[config.mk]
export PLATFORM = ihp-sg13g2
export DESIGN_NAME = mac_lookup_ctrl
export DESIGN_NICKNAME = d
export VERILOG_FILES = /design/src/rtl/switch_pkg.sv /design/src/rtl/mac_hash_fold.sv /design/src/rtl/mac_lookup_ctrl.sv
export SDC_FILE = /design/constraint.sdc
export NUM_CORES = 1
export LEC_CHECK = 0
export BUFFER_PORTS_ARGS = -buffer_cell sg13g2_buf_2
export CAP_MARGIN = 20
export CORE_MARGIN = 20
export CORE_UTILIZATION = 51
export CTS_BUF_LIST = sg13g2_buf_4 sg13g2_buf_8
export DETAILED_ROUTE_END_ITERATION = 8
export PLACE_DENSITY = 0.74
export RECOVER_POWER = 100
export SYNTH_ARGS = -nofsm -noshare
export SYNTH_HDL_FRONTEND = slang
export SYNTH_SLANG_ARGS = --single-unit
[constraint.sdc]
create_clock -name iclk -period 1.5 [get_ports iclk]
set_input_delay 0.225 -clock iclk [delete_from_list [all_inputs] [get_ports iclk]]
set_output_delay 0.225 -clock iclk [all_outputs]
set_load 0.01 [all_outputs]
[src/rtl/switch_pkg.sv]
// Shared switch definitions: MAC/header sizes, lookup FSM state encoding and
// small helpers used by the MAC lookup front end and the table scanner.
package switch_pkg;

   localparam int MAC_W     = 48;
   localparam int HDR_BYTES = 12;
   localparam int HDR_W     = 8 * HDR_BYTES;
   localparam int STAT_W    = 16;

   typedef enum logic [2:0] {
      IDLE   = 3'd0,
      HDR    = 3'd1,
      ISSUE  = 3'd2,
      WAIT   = 3'd3,
      DECIDE = 3'd4
   } state_t;

   // Group bit is the LSB of the first address byte on the wire.
   function automatic logic is_mcast(input logic [7:0] first_byte);
      return first_byte[0];
   endfunction

   function automatic logic [STAT_W-1:0] sat_inc(input logic [STAT_W-1:0] value);
      return (value == {STAT_W{1'b1}}) ? value : value + 1'b1;
   endfunction

endpackage

[src/rtl/mac_hash_fold.sv]
// Folds a 48-bit MAC address into an IW-bit table index by XORing IW-bit
// chunks (LSB chunk first, top chunk zero-padded). Purely combinational.
module mac_hash_fold
   import switch_pkg::*;
#(
   parameter int IW = 10
) (
   input  logic [MAC_W-1:0] i_mac,
   output logic [IW-1:0]    o_idx
);

   localparam int NCH = (MAC_W + IW - 1) / IW;

   logic [NCH*IW-1:0] w_padded;

   always_comb begin
      w_padded = (NCH*IW)'(i_mac);
      o_idx    = '0;
      for (int c = 0; c < NCH; c++) begin
         o_idx = o_idx ^ w_padded[c*IW +: IW];
      end
   end

endmodule

[src/rtl/mac_lookup_ctrl.sv]
// Per-port MAC learn/lookup front end: parses DA/SA, drives the MAC table and
// issues one forwarding decision per frame. Statistics counters: MAC_CTRL_STATS_EN.
module mac_lookup_ctrl
   import switch_pkg::*;
#(
   parameter  int pPORT_NUM      = 4,
   parameter  int pMAC_MEM_DEPTH = 1024,
   localparam int PW             = $clog2(pPORT_NUM),
   localparam int IW             = $clog2(pMAC_MEM_DEPTH)
) (
   input  logic              iclk,
   input  logic              i_rst,
   input  logic              i_valid,
   input  logic [7:0]        i_data,
   input  logic              i_sof,
   input  logic              i_eof,
   input  logic [PW-1:0]     i_src_port,
   output logic              o_write_enable,
   output logic [PW-1:0]     o_port_num,
   output logic [IW-1:0]     o_MAC_SA,
   output logic [IW-1:0]     o_MAC_DA,
   input  logic [PW-1:0]     i_table_port,
   output logic              o_fwd_valid,
   input  logic              i_fwd_ready,
   output logic [PW-1:0]     o_fwd_port,
   output logic              o_fwd_flood,
   output logic              o_fwd_filter,
   output logic              o_drop,
   output logic [STAT_W-1:0] o_stat_learn,
   output logic [STAT_W-1:0] o_stat_flood,
   output logic [STAT_W-1:0] o_stat_drop
);

   // Decision handshake: o_fwd_valid stays high with o_fwd_port/flood/filter
   // frozen until the cycle i_fwd_ready is sampled high; that edge is the transfer.

   localparam logic [2:0] S_IDLE   = 3'(IDLE);
   localparam logic [2:0] S_HDR    = 3'(HDR);
   localparam logic [2:0] S_ISSUE  = 3'(ISSUE);
   localparam logic [2:0] S_WAIT   = 3'(WAIT);
   localparam logic [2:0] S_DECIDE = 3'(DECIDE);
   localparam logic [3:0] LAST_HDR_BYTE = 4'(HDR_BYTES - 1);

   logic [2:0]       r_state;
   logic [HDR_W-1:0] r_hdr;
   logic [3:0]       r_cnt;
   logic [PW-1:0]    r_src_port;
   logic             r_drop;
   logic [PW-1:0]    r_fwd_port;
   logic             r_fwd_flood;
   logic             r_fwd_filter;

   logic [MAC_W-1:0] w_da;
   logic [MAC_W-1:0] w_sa;
   logic [IW-1:0]    w_da_idx;
   logic [IW-1:0]    w_sa_idx;
   logic             w_in_issue;
   logic             w_busy;
   logic             w_start;

   assign w_da       = r_hdr[HDR_W-1 -: MAC_W];
   assign w_sa       = r_hdr[MAC_W-1:0];
   assign w_in_issue = (r_state == S_ISSUE);
   assign w_busy     = (r_state == S_ISSUE) || (r_state == S_WAIT) || (r_state == S_DECIDE);
   assign w_start    = i_valid && i_sof;

   mac_hash_fold #(.IW(IW)) u_hash_da (
      .i_mac (w_da),
      .o_idx (w_da_idx)
   );

   mac_hash_fold #(.IW(IW)) u_hash_sa (
      .i_mac (w_sa),
      .o_idx (w_sa_idx)
   );

   always_ff @(posedge iclk) begin
      if (i_rst) begin
         r_state      <= S_IDLE;
         r_hdr        <= '0;
         r_cnt        <= '0;
         r_src_port   <= '0;
         r_drop       <= 1'b0;
         r_fwd_port   <= '0;
         r_fwd_flood  <= 1'b0;
         r_fwd_filter <= 1'b0;
      end else begin
         r_drop <= w_busy && w_start;
         case (r_state)
            S_IDLE: begin
               if (w_start) begin
                  r_hdr      <= HDR_W'(i_data);
                  r_src_port <= i_src_port;
                  r_cnt      <= 4'd1;
                  if (i_eof) begin
                     r_drop <= 1'b1;
                  end else begin
                     r_state <= S_HDR;
                  end
               end
            end
            S_HDR: begin
               if (i_valid && i_sof) begin
                  // New frame overrides a partial header; the old one is dropped.
                  r_hdr      <= HDR_W'(i_data);
                  r_src_port <= i_src_port;
                  r_cnt      <= 4'd1;
                  r_drop     <= 1'b1;
                  if (i_eof) begin
                     r_state <= S_IDLE;
                  end
               end else if (i_valid) begin
                  r_hdr <= {r_hdr[HDR_W-9:0], i_data};
                  r_cnt <= r_cnt + 4'd1;
                  if (r_cnt == LAST_HDR_BYTE) begin
                     r_state <= S_ISSUE;
                  end else if (i_eof) begin
                     r_state <= S_IDLE;
                     r_drop  <= 1'b1;
                  end
               end
            end
            S_ISSUE: begin
               r_state <= S_WAIT;
            end
            S_WAIT: begin
               // Table data for the DA index issued last cycle is valid now.
               if (is_mcast(w_da[MAC_W-1 -: 8])) begin
                  r_fwd_flood  <= 1'b1;
                  r_fwd_port   <= '0;
                  r_fwd_filter <= 1'b0;
               end else begin
                  r_fwd_flood  <= 1'b0;
                  r_fwd_port   <= i_table_port;
                  r_fwd_filter <= (i_table_port == r_src_port);
               end
               r_state <= S_DECIDE;
            end
            S_DECIDE: begin
               if (i_fwd_ready) begin
                  r_state <= S_IDLE;
               end
            end
            default: begin
               r_state <= S_IDLE;
            end
         endcase
      end
   end

   assign o_write_enable = w_in_issue && !is_mcast(w_sa[MAC_W-1 -: 8]);
   assign o_port_num     = w_in_issue ? r_src_port : '0;
   assign o_MAC_SA       = w_in_issue ? w_sa_idx : '0;
   assign o_MAC_DA       = w_in_issue ? w_da_idx : '0;
   assign o_fwd_valid    = (r_state == S_DECIDE);
   assign o_fwd_port     = r_fwd_port;
   assign o_fwd_flood    = r_fwd_flood;
   assign o_fwd_filter   = r_fwd_filter;
   assign o_drop         = r_drop;

`ifdef MAC_CTRL_STATS_EN
   logic [STAT_W-1:0] r_stat_learn;
   logic [STAT_W-1:0] r_stat_flood;
   logic [STAT_W-1:0] r_stat_drop;

   always_ff @(posedge iclk) begin
      if (i_rst) begin
         r_stat_learn <= '0;
         r_stat_flood <= '0;
         r_stat_drop  <= '0;
      end else begin
         if (o_write_enable) begin
            r_stat_learn <= sat_inc(r_stat_learn);
         end
         if (o_fwd_valid && i_fwd_ready && r_fwd_flood) begin
            r_stat_flood <= sat_inc(r_stat_flood);
         end
         if (r_drop) begin
            r_stat_drop <= sat_inc(r_stat_drop);
         end
      end
   end

   assign o_stat_learn = r_stat_learn;
   assign o_stat_flood = r_stat_flood;
   assign o_stat_drop  = r_stat_drop;
`else
   assign o_stat_learn = '0;
   assign o_stat_flood = '0;
   assign o_stat_drop  = '0;
`endif

endmodule

**Word level (Yosys, flattened, before mapping)**

Cells that the tools add are included.

- Bits in registers: 110
- Bits of input ports: 18

- $add $sub $neg: 1
- Eq/ne operators: 11
- Multiplexer cells: 30
- Bitwise gates (word level): 8
- Reduce and logical (&&, ||, !) cells: 12

Operator list:

| kind | count |
|---|---|
| 96-bit 2-to-1 mux | 3 |
| 96-bit one-hot mux with 2 select lines | 1 |
| 10-bit bitwise XOR | 6 |
| 3-bit 2-to-1 mux | 7 |
| 10-bit 2-to-1 mux | 2 |
| 10-bit by 8-bit bitwise XOR with 10-bit output | 2 |
| 3-bit one-hot mux with 5 select lines | 1 |
| 4-bit 2-to-1 mux | 3 |
| 2-bit 2-to-1 mux | 4 |
| 4-bit one-hot mux with 2 select lines | 1 |
| 1-bit 2-to-1 mux | 7 |
| 3-bit by 2-bit == test with 1-bit output (second input constant) | 2 |
| 4-bit by 1-bit adder with 4-bit output (second input constant) | 1 |
| 4-bit == test (second input constant) | 1 |
| 2-bit by 1-bit inequality test with 1-bit output (second input constant) | 2 |
| 2-bit inequality test (second input constant) | 2 |
| 4-bit AND reduction | 1 |
| 3-bit by 1-bit == test with 1-bit output (second input constant) | 1 |
| 3-bit == test (second input constant) | 1 |
| 1-bit logical AND | 3 |
| 3-bit logical NOT | 1 |
| 3-bit inequality test (second input constant) | 1 |
| 3-bit AND reduction | 1 |
| 2-bit == test | 1 |
| other kinds (6) | 7 |

**Longest topological paths before layout**

Gate-level depths: netlist of the first run.

- Depth in word-level cells: 9
- Mapped depth: 8
- Gate-level depth less buffers: 4

**By module**

Synthesis of the first run repeated with hierarchy kept, for this count alone.

- Cells, all modules: 575
- Area total of the unflattened synthesis: 10159.1 um^2

Modules (own cells, without submodules):

| module | times used | cells each | area an instance (um^2) |
|---|---|---|---|
| mac_lookup_ctrl | 1 | 499 | 9055.9 |
| mac_hash_fold | 2 | 38 | 551.6 |

**Worst setup path before layout of the first run**

No wires, ideal clock.

- Kind: input -> register
- Start: in i_valid
- End: reg r_hdr[14]
- Arrival: 887 ps
- Setup slack: 487 ps
- Stages on the path: 8
- Path buffers: 4
- Cells stage by stage: buf_4 nand2b_2 nor4_2 buf_8 buf_16 buf_16 nand2_2 o21ai_1

- Word-level cells in the longest chain between the ends: 3

RTL lines:

| item | RTL line | source |
|---|---|---|
| start, declared | mac_lookup_ctrl.sv:13 | `input logic i_valid,` |
| 1-bit logical AND | mac_lookup_ctrl.sv:65, mac_lookup_ctrl.sv:103 |  |
| 3-bit inequality test (no source line), or another cell as far along | - |  |
| 3-bit AND reduction (no source line) / 96-bit one-hot mux with 2 select lines (equally long branches) | - |  |
| end signal, assigned | mac_lookup_ctrl.sv:92 | `r_hdr <= HDR_W'(i_data);` |
| end signal, assigned | mac_lookup_ctrl.sv:105 | `r_hdr <= HDR_W'(i_data);` |
| end signal, assigned | mac_lookup_ctrl.sv:113 | `r_hdr <= {r_hdr[HDR_W-9:0], i_data};` |
| end, declared | mac_lookup_ctrl.sv:45 | `logic [HDR_W-1:0] r_hdr;` |

Several ways; a longest one is shown, not always the timed one.
A chain may end at the register's enable or synchronous reset.

**Worst setup path after layout of the first run**

- Start: reg r_state[0]
- End: reg r_hdr[53]

- Word-level cells in the longest chain between the ends: 3

RTL lines:

| item | RTL line | source |
|---|---|---|
| start, declared | mac_lookup_ctrl.sv:44 | `logic [2:0] r_state;` |
| start signal, assigned | mac_lookup_ctrl.sv:79 | `r_state <= S_IDLE;` |
| start signal, assigned | mac_lookup_ctrl.sv:98 | `r_state <= S_HDR;` |
| start signal, assigned | mac_lookup_ctrl.sv:110 | `r_state <= S_IDLE;` |
| 3-bit by 1-bit == test with 1-bit output / 3-bit logical NOT (equally long branches) | mac_lookup_ctrl.sv:89 | `case (r_state)` |
| 3-bit inequality test (no source line), or another cell as far along | - |  |
| 3-bit AND reduction (no source line) | - |  |

Several ways; a longest one is shown, not always the timed one.

==> key figures, run 1 <==
Die
  – Io pins: 95
  – # rows: 37
  – Number of well taps: 0
  – Area of the core: about 20,000 sq um
  – Chip width: 184 um
  – Die H: ~180 um
  – Die area: 33,800 sq um
  – Starting density of the core: 0.526

Critical path
  – Critical Path RT: around 1.6 ns
  – Largest fanout on the critical path: 8
  – Number of buffer and inverter instances along the worst setup path: 3
  – Critical-path cell list: nand2b_1, nor4_1, buf_8, buf_2, buf_1, nand2_1, o21ai_1
  – Critical path depth in cells: 7
  – Kind of cell adding the most delay to the critical path: simple AND/OR/NAND/NOR gates
  – Critical Path Slowest Stage Cell: sg13g2_dfrbpq_1
  – Reg-to-reg slack, setup: between 0.1 and 0.15 ns
  – Slowest cell delay on critical path: 0.24 ns
  – Critical path capture point type: flip-flop
  – Startpoint kind of the worst setup timing path: flip-flop
  – R2R cell count: 7
  – Worst setup path category: reg2reg
  – Critical path data arrival time: about 1.5 ns
  – Critical register-to-register path startpoint: r_state[0]
  – End of the worst register-to-register path: r_hdr[53]

STA
  – Total negative slack for setup checks: 0 ns
  – Top achievable clock speed: ~0.73 GHz
  – Final setup violation count: 0
  – Max-fanout violation count: 1
  – Actual slew at the worst max-slew pin: 0.320 ns
  – Normalized max-slew margin: 0.872
  – Post-route minimum period: approximately 1.4 ns
  – Final slew viol count: 0
  – Max Clock Skew: 0.00419 ns
  – Final Hold Violating Endpoints: 0
  – Unrepaired setup endpoints after global routing: false
  – Final period util: 0.912

GRT
  – Total track usage: 0.0689
  – Vias in the first global route: 4,293
  – Initial antenna violation count: 0
  – Wire length of the first global-routing pass: roughly 27,000 um
  – Overflow left after global routing: 0
  – Pin count of the biggest net entering global routing: 17

Routing
  – Violation count after the first detailed-routing iteration: between 150 and 200
  – Post-Route WL: roughly 17,000 um
  – DRC violation count after routing: 0
  – Via density per instance: 4.80
  – Average detailed-routed wire length per instance: approximately 20 um
  – Detailed-route via count: ~4,000
  – Length of the first detailed-routing pass in iterations: 4
  – Antenna viol nets, final: 0

Placed design
  – Number of placed instances with taps included: about 800
  – Post-placement cell area: 11,500 sq um
  – Number of I/O port buffers: 46
  – Placer congestion estimate: between 0.5 and 0.6
  – Detail Placement HPWL: between 10,000 and 15,000 um

Worst hold path
  – Start point of the worst min-delay path: i_data[1]
  – Hold Crit Endpoint: r_hdr[1]
  – Hold Crit Class: in2reg
  – Hold Path Stages: 3

Yosys
  – Main flop type after synthesis: sg13g2_dfrbpq_1
  – Cell with the most instances after synthesis: sg13g2_dfrbpq_1
  – Cell Area, Synth: between 10,000 and 15,000 sq um
  – Fraction of the yosys area taken by sequential cells: 0.510
  – Count of yosys warnings during synthesis: 1
  – Flops & latches, synth: between 100 and 150
  – Cell type contributing the most total cell area after synthesis: sg13g2_dfrbpq_1
  – Cells after synthesis: approximately 650
  – Leading post-synthesis cells by instance count: sg13g2_dfrbpq_1 (110), sg13g2_nand2_1 (100), sg13g2_o21ai_1 (95)
  – Mean area per synthesized cell: between 15 and 20 sq um
  – Area share of the leading cell type in the synthesized netlist: 0.510
  – Top cells by area in the synthesized netlist: sg13g2_dfrbpq_1 (51%), sg13g2_xnor2_1 (8.5%), sg13g2_o21ai_1 (8.2%)
  – Number of distinct standard cells referenced by the synthesized netlist: 32

Clock network
  – Clock Sink Count: 110
  – Resized cells post-CTS: 0
  – Clock tree from TritonCTS: done
  – H-tree level count: 4
  – Skew-Pair Late Insertion Delay: around 0.23 ns
  – Clock tree root driver cell: sg13g2_buf_8
  – Clock Tree Buf Depth: 2
  – Total clock buffers created by CTS: 17
  – Clock slew at the register clock pins of the worst setup and hold paths: 0.03 ns

Power
  – Largest voltage drop on the vdd net: 14.4 mV
  – Leak: between 500 and 600 nW
  – Power density over cell area: roughly 480 nW/um^2
  – Total chip power: about 5.7 mW

Outcome
  – Violated checks: fanout limit
  – Status: finished with violations

Layout
  – Non-filler instance count after layout: ~830
  – Antenna diodes: 0
  – Fraction of final layout cells sized beyond drive strength 1: 0.0647
  – Final Util: 0.588
  – Area growth from synthesis to final layout: 11.7%
  – Final design instance area without fill: about 12,000 sq um
  – Final nets: 852

Job
  – Max-cap check violation count: 0
==> flip-flops by register name (all words and copies together), names as in the netlist <==
signal,cells
o_fwd_port,2
r_state,3
r_cnt,4
o_drop,1
o_fwd_flood,1
r_hdr,96
r_src_port,2
o_fwd_filter,1
==> area by class of cell <==
class	count	area, sq um
sequential	110	5390
tie	158	1150
clock inverter	2	10.9
inverter	93	506
clock buffer	17	401
timing repair buffer	87	733
multi-input combinational	367	3620
fill	1110	8270
==> cell usage in the layout (no fill, tap or decap), types with 22 or more instances in the layout <==
| cell | netlist | layout |
|---|---|---|
| sg13g2_nor2_1 | 28 | 28 |
| sg13g2_buf_2 | 3 | 22 |
| sg13g2_dfrbpq_1 | 110 | 110 |
| sg13g2_xnor2_1 | 62 | 62 |
| sg13g2_tielo | 1 | 48 |
| sg13g2_tiehi | 1 | 110 |
| sg13g2_inv_1 | 93 | 95 |
| sg13g2_nand2_1 | 100 | 101 |
| sg13g2_buf_1 | 53 | 59 |
| sg13g2_o21ai_1 | 95 | 95 |
==> repair_timing <==
action / CTS / global route
endpoints found under the setup margin: 14 / 0
hold buffers: 0 / 0
setup buffers: 1 / 0
==> worst max path at each step <==
stage                          start     endpoint  slack, ns
after floorplan              i_valid    r_hdr[14]       0.49
after global placement    r_state[0]  o_MAC_SA[5]       0.26
after detailed placement  r_state[0]  o_MAC_DA[9]       0.21
after CTS                 r_state[0]  o_MAC_DA[9]       0.12
after global routing      r_state[0]  o_MAC_DA[9]      0.009
final                     r_state[0]    r_hdr[53]       0.13
==> tightest hold or removal path, cell delays in order <==
cell and delay (ns):
sg13g2_buf_2 0.06, sg13g2_nand2_1 0.03, sg13g2_a21oi_1 0.05
==> power breakdown <==
group          internal, mW  total [mW]  switching (mW)
clock                 0.830        1.49           0.660
combinational        0.0549       0.201           0.146
sequential             3.99        4.00          0.0131
==> cell families after synthesis <==
kind of cell           count (synthesis)  share of synthesized area
AND/OR/NAND/NOR                      171                      0.133
flip-flops                           110                      0.510
XOR/XNOR                              79                      0.109
buffers and inverters                173                      0.143
AO/OA/AOI/OAI                        114                     0.0992
multiplexers                           3                    0.00515
other                                  2                    0.00137
==> through the flow <==
stage,setup slack (ns),hold WS [ns]
global route,0.00904,0.148
CTS,0.115,0.152
detailed placement,0.212,0.293
global placement,0.262,0.287
floorplan,0.487,0.280
finish,0.131,0.168
==> routing by layer <==
layer   vias up  wire length, um  share of wire  global-route usage
Metal5        -                0              0                   0
Metal4        0              320          0.019                   0
Metal3       69             6920           0.42               0.104
Metal2     1674             9320           0.56               0.181
Metal1     2262                -              -                   -
Power figures use the tool's default switching activity.
==> inputs of run 2 (changes only) <==
Settings changed: BUFFER_PORTS_ARGS -buffer_cell sg13g2_buf_2 to -buffer_cell sg13g2_buf_1.
==> key figures, run 2 (synthesis results as in run 1) <==
Clock network
  – Clock tree root driver cell: sg13g2_buf_8
  – Total clock buffers created by CTS: 17 (unchanged)
  – Clock Sink Count: 110 (unchanged)
  – Skew-Pair Late Insertion Delay: 0.23 ns (about the same)
  – Clock tree from TritonCTS: done
  – Post-cts hold buffer count: 0 (unchanged)
  – Clock slew at the register clock pins of the worst setup and hold paths: 0.03 ns (about the same)
  – Clock Tree Buf Depth: 2 (unchanged)
  – H-tree level count: 4 (unchanged)

Layout
  – Fraction of final layout cells sized beyond drive strength 1: 0.0442 (-0.0205)
  – Commonest non-fill, non-tap cells in the layout: sg13g2_dfrbpq_1 (110), sg13g2_tiehi (110), sg13g2_nand2_1 (103)
  – Final nets: 855 (+0.35%)
  – Largest register by flop count: r_hdr
  – Flip-flop count of the largest register after layout: 96 (unchanged)
  – Largest registers in the final layout: r_hdr x96, r_cnt x4, r_state x3
  – Antenna diodes: 0 (unchanged)
  – Area growth from synthesis to final layout: 11.8%

Critical path
  – End of the worst register-to-register path: r_hdr[71]
  – Reg-to-reg slack, setup: 0.14 ns (about the same)
  – Startpoint kind of the worst setup timing path: flip-flop
  – Worst setup path category: reg2out
  – Largest fanout on the critical path: 7 (-1)
  – Critical path data arrival time: 1.16 ns (-0.30 ns)
  – R2R cell count: 6 (-1)
  – Critical path capture point type: output pin
  – Critical register-to-register path startpoint: r_state[1]
  – Critical Path RT: 1.27 ns (-0.32 ns)

STA
  – Final slew viol count: 0 (unchanged)
  – Post-route minimum period: 1.38 ns (+0.0114 ns)
  – Unrepaired setup endpoints after global routing: false
  – Final period util: 0.920 (+0.00758)
  – Final setup violation count: 0 (unchanged)
  – Total negative slack for setup checks: 0 ns (unchanged)
  – Final Hold Violating Endpoints: 0 (unchanged)
  – Actual slew at the worst max-slew pin: 0.291 ns (-0.0290 ns)
  – Max-fanout violation count: 1 (unchanged)
  – Max Clock Skew: 0.00327 ns (-0.000918 ns)
  – Normalized max-slew margin: 0.884 (+0.0115)
  – Top achievable clock speed: 0.725 GHz (-0.82%)

Power
  – Combinational share of power: 0.036 (about the same)
  – Part of the total power dissipated in sequential elements: 0.701 (-0.002)
  – Design internal power: 4.88 mW (about the same)
  – Total chip power: 5.71 mW (+0.27%)
  – Leak: 556 nW (about the same)
  – Clk pwr share: 0.263 (about the same)
  – Switching Share: 0.146 (+0.00213)
  – Net switching component of the power: 0.833 mW (+1.8%)
  – Power density over cell area: 483 nW/um^2 (+0.16%)
  – Largest voltage drop on the vdd net: 10.5 mV (-27%)

GRT
  – Pin count of the biggest net entering global routing: 17 (unchanged)
  – Wire length of the first global-routing pass: 27,000 um (-0.11%)
  – Initial antenna violation count: 0 (unchanged)
  – Total track usage: 0.0691 (+0.000175)
  – Overflow left after global routing: 0 (unchanged)
  – Vias in the first global route: 4,311 (+0.42%)

Placed design
  – Placer congestion estimate: 0.549 (+1.2%)
  – Number of I/O port buffers: 46 (unchanged)
  – Detail Placement HPWL: 13,700 um (+1.5%)

Worst hold path
  – Hold Crit Endpoint: r_hdr[0]
  – Hold Path Stages: 3 (unchanged)
  – Hold Crit Class: in2reg
  – Start point of the worst min-delay path: i_data[0]

Routing
  – Metal3 WL post-DR: 7080 um (+2.3%)
  – Via density per instance: 4.84 (+0.69%)
  – Length of the first detailed-routing pass in iterations: 6 (+2)
  – Post-Route WL: 16,800 um (+1.5%)
  – Routed length on Metal2: 9520 um (+2.2%)
  – Antenna viol nets, final: 0 (unchanged)
  – Detailed-route via count: 4,047 (+1.0%)
  – Average detailed-routed wire length per instance: 20.1 um (+1.1%)
  – DRC violation count after routing: 0 (unchanged)
  – Metal4 Routed Length: 184 um (-43%)
  – Violation count after the first detailed-routing iteration: 195 (+8.3%)

Die
  – Number of well taps: 0 (unchanged)
  – Io pins: 95 (unchanged)
  – Area of the core: 20,100 sq um (unchanged)
  – Die area: 33,800 sq um (unchanged)
  – # rows: 37 (unchanged)
  – Die H: 184 um (unchanged)
  – Chip width: 184 um (unchanged)
  – Starting density of the core: 0.526 (unchanged)

Outcome
  – Violated checks: fanout limit
  – Status: finished with violations

Job
  – Max-cap check violation count: 0 (unchanged)
[run 2: worst max path at each step]
stage / start / to / slack (ns) / cells after the start
2_1_floorplan: i_valid / r_hdr[14] / 0.49 / 8
3_3_place_gp: r_state[0] / o_MAC_SA[9] / 0.17 / 5
3_5_place_dp: r_state[0] / o_MAC_DA[9] / 0.13 / 5
4_1_cts: r_state[0] / o_MAC_DA[9] / 0.06 / 6
5_1_grt: r_state[0] / r_hdr[28] / 0.02 / 7
6_report: r_state[0] / o_MAC_DA[9] / 0.12 / 6
[run 2: area by class of cell]
cell class	instances	area, sq um
Clock buffer	17	401
Sequential cell	110	5390
Timing Repair Buffer	90	737
Tie cell	158	1150
Clock inverter	2	10.9
Fill cell	1100	8250
Inverter	93	506
Multi-Input combinational cell	367	3630
[run 2: power groups by stage]
stage | clock network [mW] | registers, mW | logic [mW]
global route | 1.63 | 4.00 | 0.232
CTS | 1.54 | 4.00 | 0.194
detailed placement | 0 | 4.04 | 0.193
floorplan | 0 | 4.04 | 0.211
global placement | 0 | 4.04 | 0.189
finish | 1.50 | 4.00 | 0.203
[run 2: repair_timing]
action / CTS / global route
setup buffers: 1 / 0
setup endpoints to repair: 18 / 13
resized for setup: 0 / 4
[run 2: per-stage QoR]
stage	instance area (sq um)	util	hold slack (ns)	cells	setup slack, ns
floorplan	11700	-	0.280	808	0.487
global placement	11400	0.569	0.286	817	0.166
detailed placement	11400	0.569	0.296	817	0.131
CTS	11900	0.590	0.149	837	0.0572
global route	11800	0.589	0.161	837	0.0183
finish	11800	0.589	0.161	837	0.120
[run 2: layer usage]
layer	vias up	global-route usage	share of wire
Metal1	2269	-	-
Metal2	1723	0.181	0.57
Metal3	53	0.105	0.42
Metal4	2	0	0.011
Metal5	-	0	0.00095
[run 2: worst max-delay path, stage by stage (launching register included)]
cell and delay, ns:
sg13g2_dfrbpq_1 0.24, sg13g2_nand2b_2 0.15, sg13g2_nand2b_1 0.10, sg13g2_buf_4 0.11
sg13g2_buf_2 0.12, sg13g2_nor2_1 0.09, sg13g2_buf_1 0.11
==> inputs of run 3 (changes only) <==
Settings changed: GPL_ROUTABILITY_DRIVEN from default to 0, SYNTH_HIERARCHICAL from default to 1.
Clock period 1.5 ns to 1.4 ns, I/O delays scaled along.
==> key figures, run 3 <==
Outcome
  – Status: finished with violations
  – Violated checks: fanout limit

STA
  – Top achievable clock speed: around 0.77 GHz
  – Unrepaired setup endpoints after global routing: false
  – Final setup violation count: 0 (unchanged)
  – Final period util: 0.924
  – Actual slew at the worst max-slew pin: 0.264 ns (-0.0274 ns)
  – Total negative slack for setup checks: 0 ns (unchanged)
  – Post-route minimum period: 1.29 ns
  – Final slew viol count: 0 (unchanged)
  – Max Clock Skew: 0.00567 ns (+0.00240 ns)
  – Max-fanout violation count: 1 (unchanged)
  – Final Hold Violating Endpoints: 0 (unchanged)
  – Normalized max-slew margin: 0.895 (+0.0109)

Critical path
  – Worst setup path category: reg2reg
  – End of the worst register-to-register path: r_hdr[8]
  – R2R cell count: 6 (unchanged)
  – Reg-to-reg slack, setup: 0.11 ns (-0.03 ns)
  – Critical path data arrival time: 1.40 ns (+0.24 ns)
  – Critical path capture point type: flip-flop
  – Largest fanout on the critical path: 8 (+1)
  – Startpoint kind of the worst setup timing path: flip-flop
  – Critical Path RT: 1.51 ns (+0.24 ns)
  – Critical register-to-register path startpoint: r_state[1]

GRT
  – Vias in the first global route: 4,281 (-0.70%)
  – Overflow left after global routing: 0 (unchanged)
  – Pin count of the biggest net entering global routing: 17 (unchanged)
  – Total track usage: 0.0722 (+0.00306)
  – Initial antenna violation count: 0 (unchanged)
  – Wire length of the first global-routing pass: 27,800 um (+2.7%)

Yosys
  – Main combinational cell family by area after synthesis: simple AND/OR/NAND/NOR gates
  – Portion of netlist area occupied by mux cells: 0.00536 (+0.000207)
  – Fraction of the yosys area taken by sequential cells: 0.530 (+0.0205)
  – Number of distinct standard cells referenced by the synthesized netlist: 31 (-3.1%)
  – Cell type contributing the most total cell area after synthesis: sg13g2_dfrbpq_1
  – Main flop type after synthesis: sg13g2_dfrbpq_1
  – Leading post-synthesis cells by instance count: sg13g2_dfrbpq_1 (110), sg13g2_nor2_1 (93), sg13g2_a22oi_1 (89)
  – Cells after synthesis: 575 (-12%)
  – Cell Area, Synth: 10,200 sq um (-3.8%)
  – Mean area per synthesized cell: 17.7 sq um (+9.0%)
  – Fraction of synthesized cell area in xor and xnor cells: 0.113 (+0.00436)
  – Cell with the most instances after synthesis: sg13g2_dfrbpq_1
  – Flops & latches, synth: 110 (unchanged)
  – Area share of the leading cell type in the synthesized netlist: 0.530 (+0.0205)
  – Top cells by area in the synthesized netlist: sg13g2_dfrbpq_1 (53%), sg13g2_xnor2_1 (10%), sg13g2_a22oi_1 (9.5%)
  – Simple-gate share of the synthesized area: 0.144 (+0.0116)
  – Count of yosys warnings during synthesis: 5 (+4)
  – Share of the synthesized area in compound gates (AO/OA/AOI/OAI): 0.116 (+0.0163)

Die
  – # rows: 36 (-2.7%)
  – Area of the core: 19,100 sq um (-4.7%)
  – Die area: 32,800 sq um (-3.0%)
  – Chip width: 181 um (-1.5%)
  – Number of well taps: 0 (unchanged)
  – Io pins: 95 (unchanged)
  – Die H: 181 um (-1.5%)
  – Starting density of the core: 0.531 (+0.00456)

Layout
  – Commonest non-fill, non-tap cells in the layout: sg13g2_dfrbpq_1 (110), sg13g2_tiehi (110), sg13g2_buf_1 (101)
  – Flip-flop count of the largest register after layout: 96 (unchanged)
  – Fraction of final layout cells sized beyond drive strength 1: 0.0363 (-0.00794)
  – Antenna diodes: 0 (unchanged)
  – Largest registers in the final layout: r_hdr x96, r_cnt x4, r_state x3
  – Largest register by flop count: r_hdr
  – Area growth from synthesis to final layout: 14.6%
  – Final nets: 790 (-7.6%)
  – Final Util: 0.608 (+0.0196)

Routing
  – Length of the first detailed-routing pass in iterations: 4 (-2)
  – Antenna viol nets, final: 0 (unchanged)
  – Average detailed-routed wire length per instance: 22.4 um (+12%)
  – Detailed-route via count: 4,041 (-0.15%)
  – DRC violation count after routing: 0 (unchanged)
  – Via density per instance: 5.23 (+8.3%)
  – Post-Route WL: 17,300 um (+3.0%)
  – Violation count after the first detailed-routing iteration: 206 (+5.6%)

Clock network
  – Clock Tree Buf Depth: 2 (unchanged)
  – Skew-Pair Late Insertion Delay: 0.23 ns (about the same)
  – Total clock buffers created by CTS: 17 (unchanged)
  – H-tree level count: 4 (unchanged)
  – Post-cts hold buffer count: 0 (unchanged)
  – Clock slew at the register clock pins of the worst setup and hold paths: 0.03 ns (about the same)
  – Clock tree root driver cell: sg13g2_buf_8
  – Clock tree from TritonCTS: done
  – Clock Sink Count: 110 (unchanged)

Worst hold path
  – Start point of the worst min-delay path: i_data[5]
  – Hold Path Stages: 3 (unchanged)
  – Hold Crit Class: in2reg
  – Hold Crit Endpoint: r_hdr[5]

Placed design
  – Detail Placement HPWL: 14,100 um (+2.3%)
  – Number of I/O port buffers: 46 (unchanged)

Power
  – Largest voltage drop on the vdd net: 11.2 mV (+6.2%)
  – Leak: 513 nW (-7.7%)
  – Power density over cell area: 528 nW/um^2 (+9.2%)
  – Total chip power: 6.14 mW (+7.6%)

Job
  – Max-cap check violation count: 0 (unchanged)
-- run 3: cell type report --
cell class                 instances  area [sq um]
tie                              158          1150
sequential                       110          5390
multi-input combinational        372          3830
timing repair buffer             109           846
fill                            1017          7500
inverter                           4          21.8
clock inverter                     2          10.9
clock buffer                      17           401
-- run 3: logic make-up after synthesis --
group | count (synthesis)
DFF | 110
buffers and inverters | 91
other | 2
and+or+nand+nor | 178
AOI/OAI and AO/OA | 112
xor gates and xnor gates | 79
muxes | 3
-- run 3: worst max path at each step --
stage | slack [ns] | to | start
detailed placement | 0.10 | r_hdr[68] | i_valid
global placement | 0.15 | r_hdr[73] | i_valid
floorplan | 0.41 | o_MAC_DA[0] | r_state[1]
finish | 0.11 | r_hdr[8] | r_state[1]
CTS | 0.03 | o_MAC_DA[9] | r_state[1]
global route | 0.002 | o_MAC_DA[5] | r_hdr[63]
-- run 3: power by group --
| part | internal (mW) | total [mW] | switching, mW |
|---|---|---|---|
| combinational | 0.0680 | 0.252 | 0.184 |
| sequential | 4.27 | 4.29 | 0.0121 |
| clock | 0.890 | 1.60 | 0.714 |
| total | 5.23 | 6.14 | 0.909 |
-- run 3: worst max-delay path, cell delays in order, from the launching register on --
cell and delay [ns]:
sg13g2_dfrbpq_1 0.19, sg13g2_nand2b_1 0.19, sg13g2_nor3_2 0.26, sg13g2_buf_1 0.22
sg13g2_buf_1 0.15, sg13g2_a22oi_1 0.10, sg13g2_nor2_1 0.06
-- run 3: timing repair --
action / 4_1_cts / 5_1_grt
pin swaps: 0 / 3
gates resized for setup: 2 / 3
gates cloned: 0 / 0
hold endpoints to repair: 0 / 0
setup endpoints to repair: 16 / 18
setup buffers: 0 / 2
-- run 3: per-stage QoR --
step           setup WS (ns)  std cells  area (sq um)  hold WS [ns]
6_report               0.107        772         11600         0.142
5_1_grt              0.00212        772         11600         0.120
4_1_cts               0.0325        770         11700         0.126
3_5_place_dp           0.101        751         11200         0.295
3_3_place_gp           0.155        751         11200         0.285
2_1_floorplan          0.414        731         11300         0.290
-- run 3: metal layers --
metal	up-vias	global-route usage	wire, um
Metal1	2215	-	-
Metal2	1766	0.189	9770
Metal3	58	0.109	7260
Metal4	2	0	255
Metal5	-	0	13
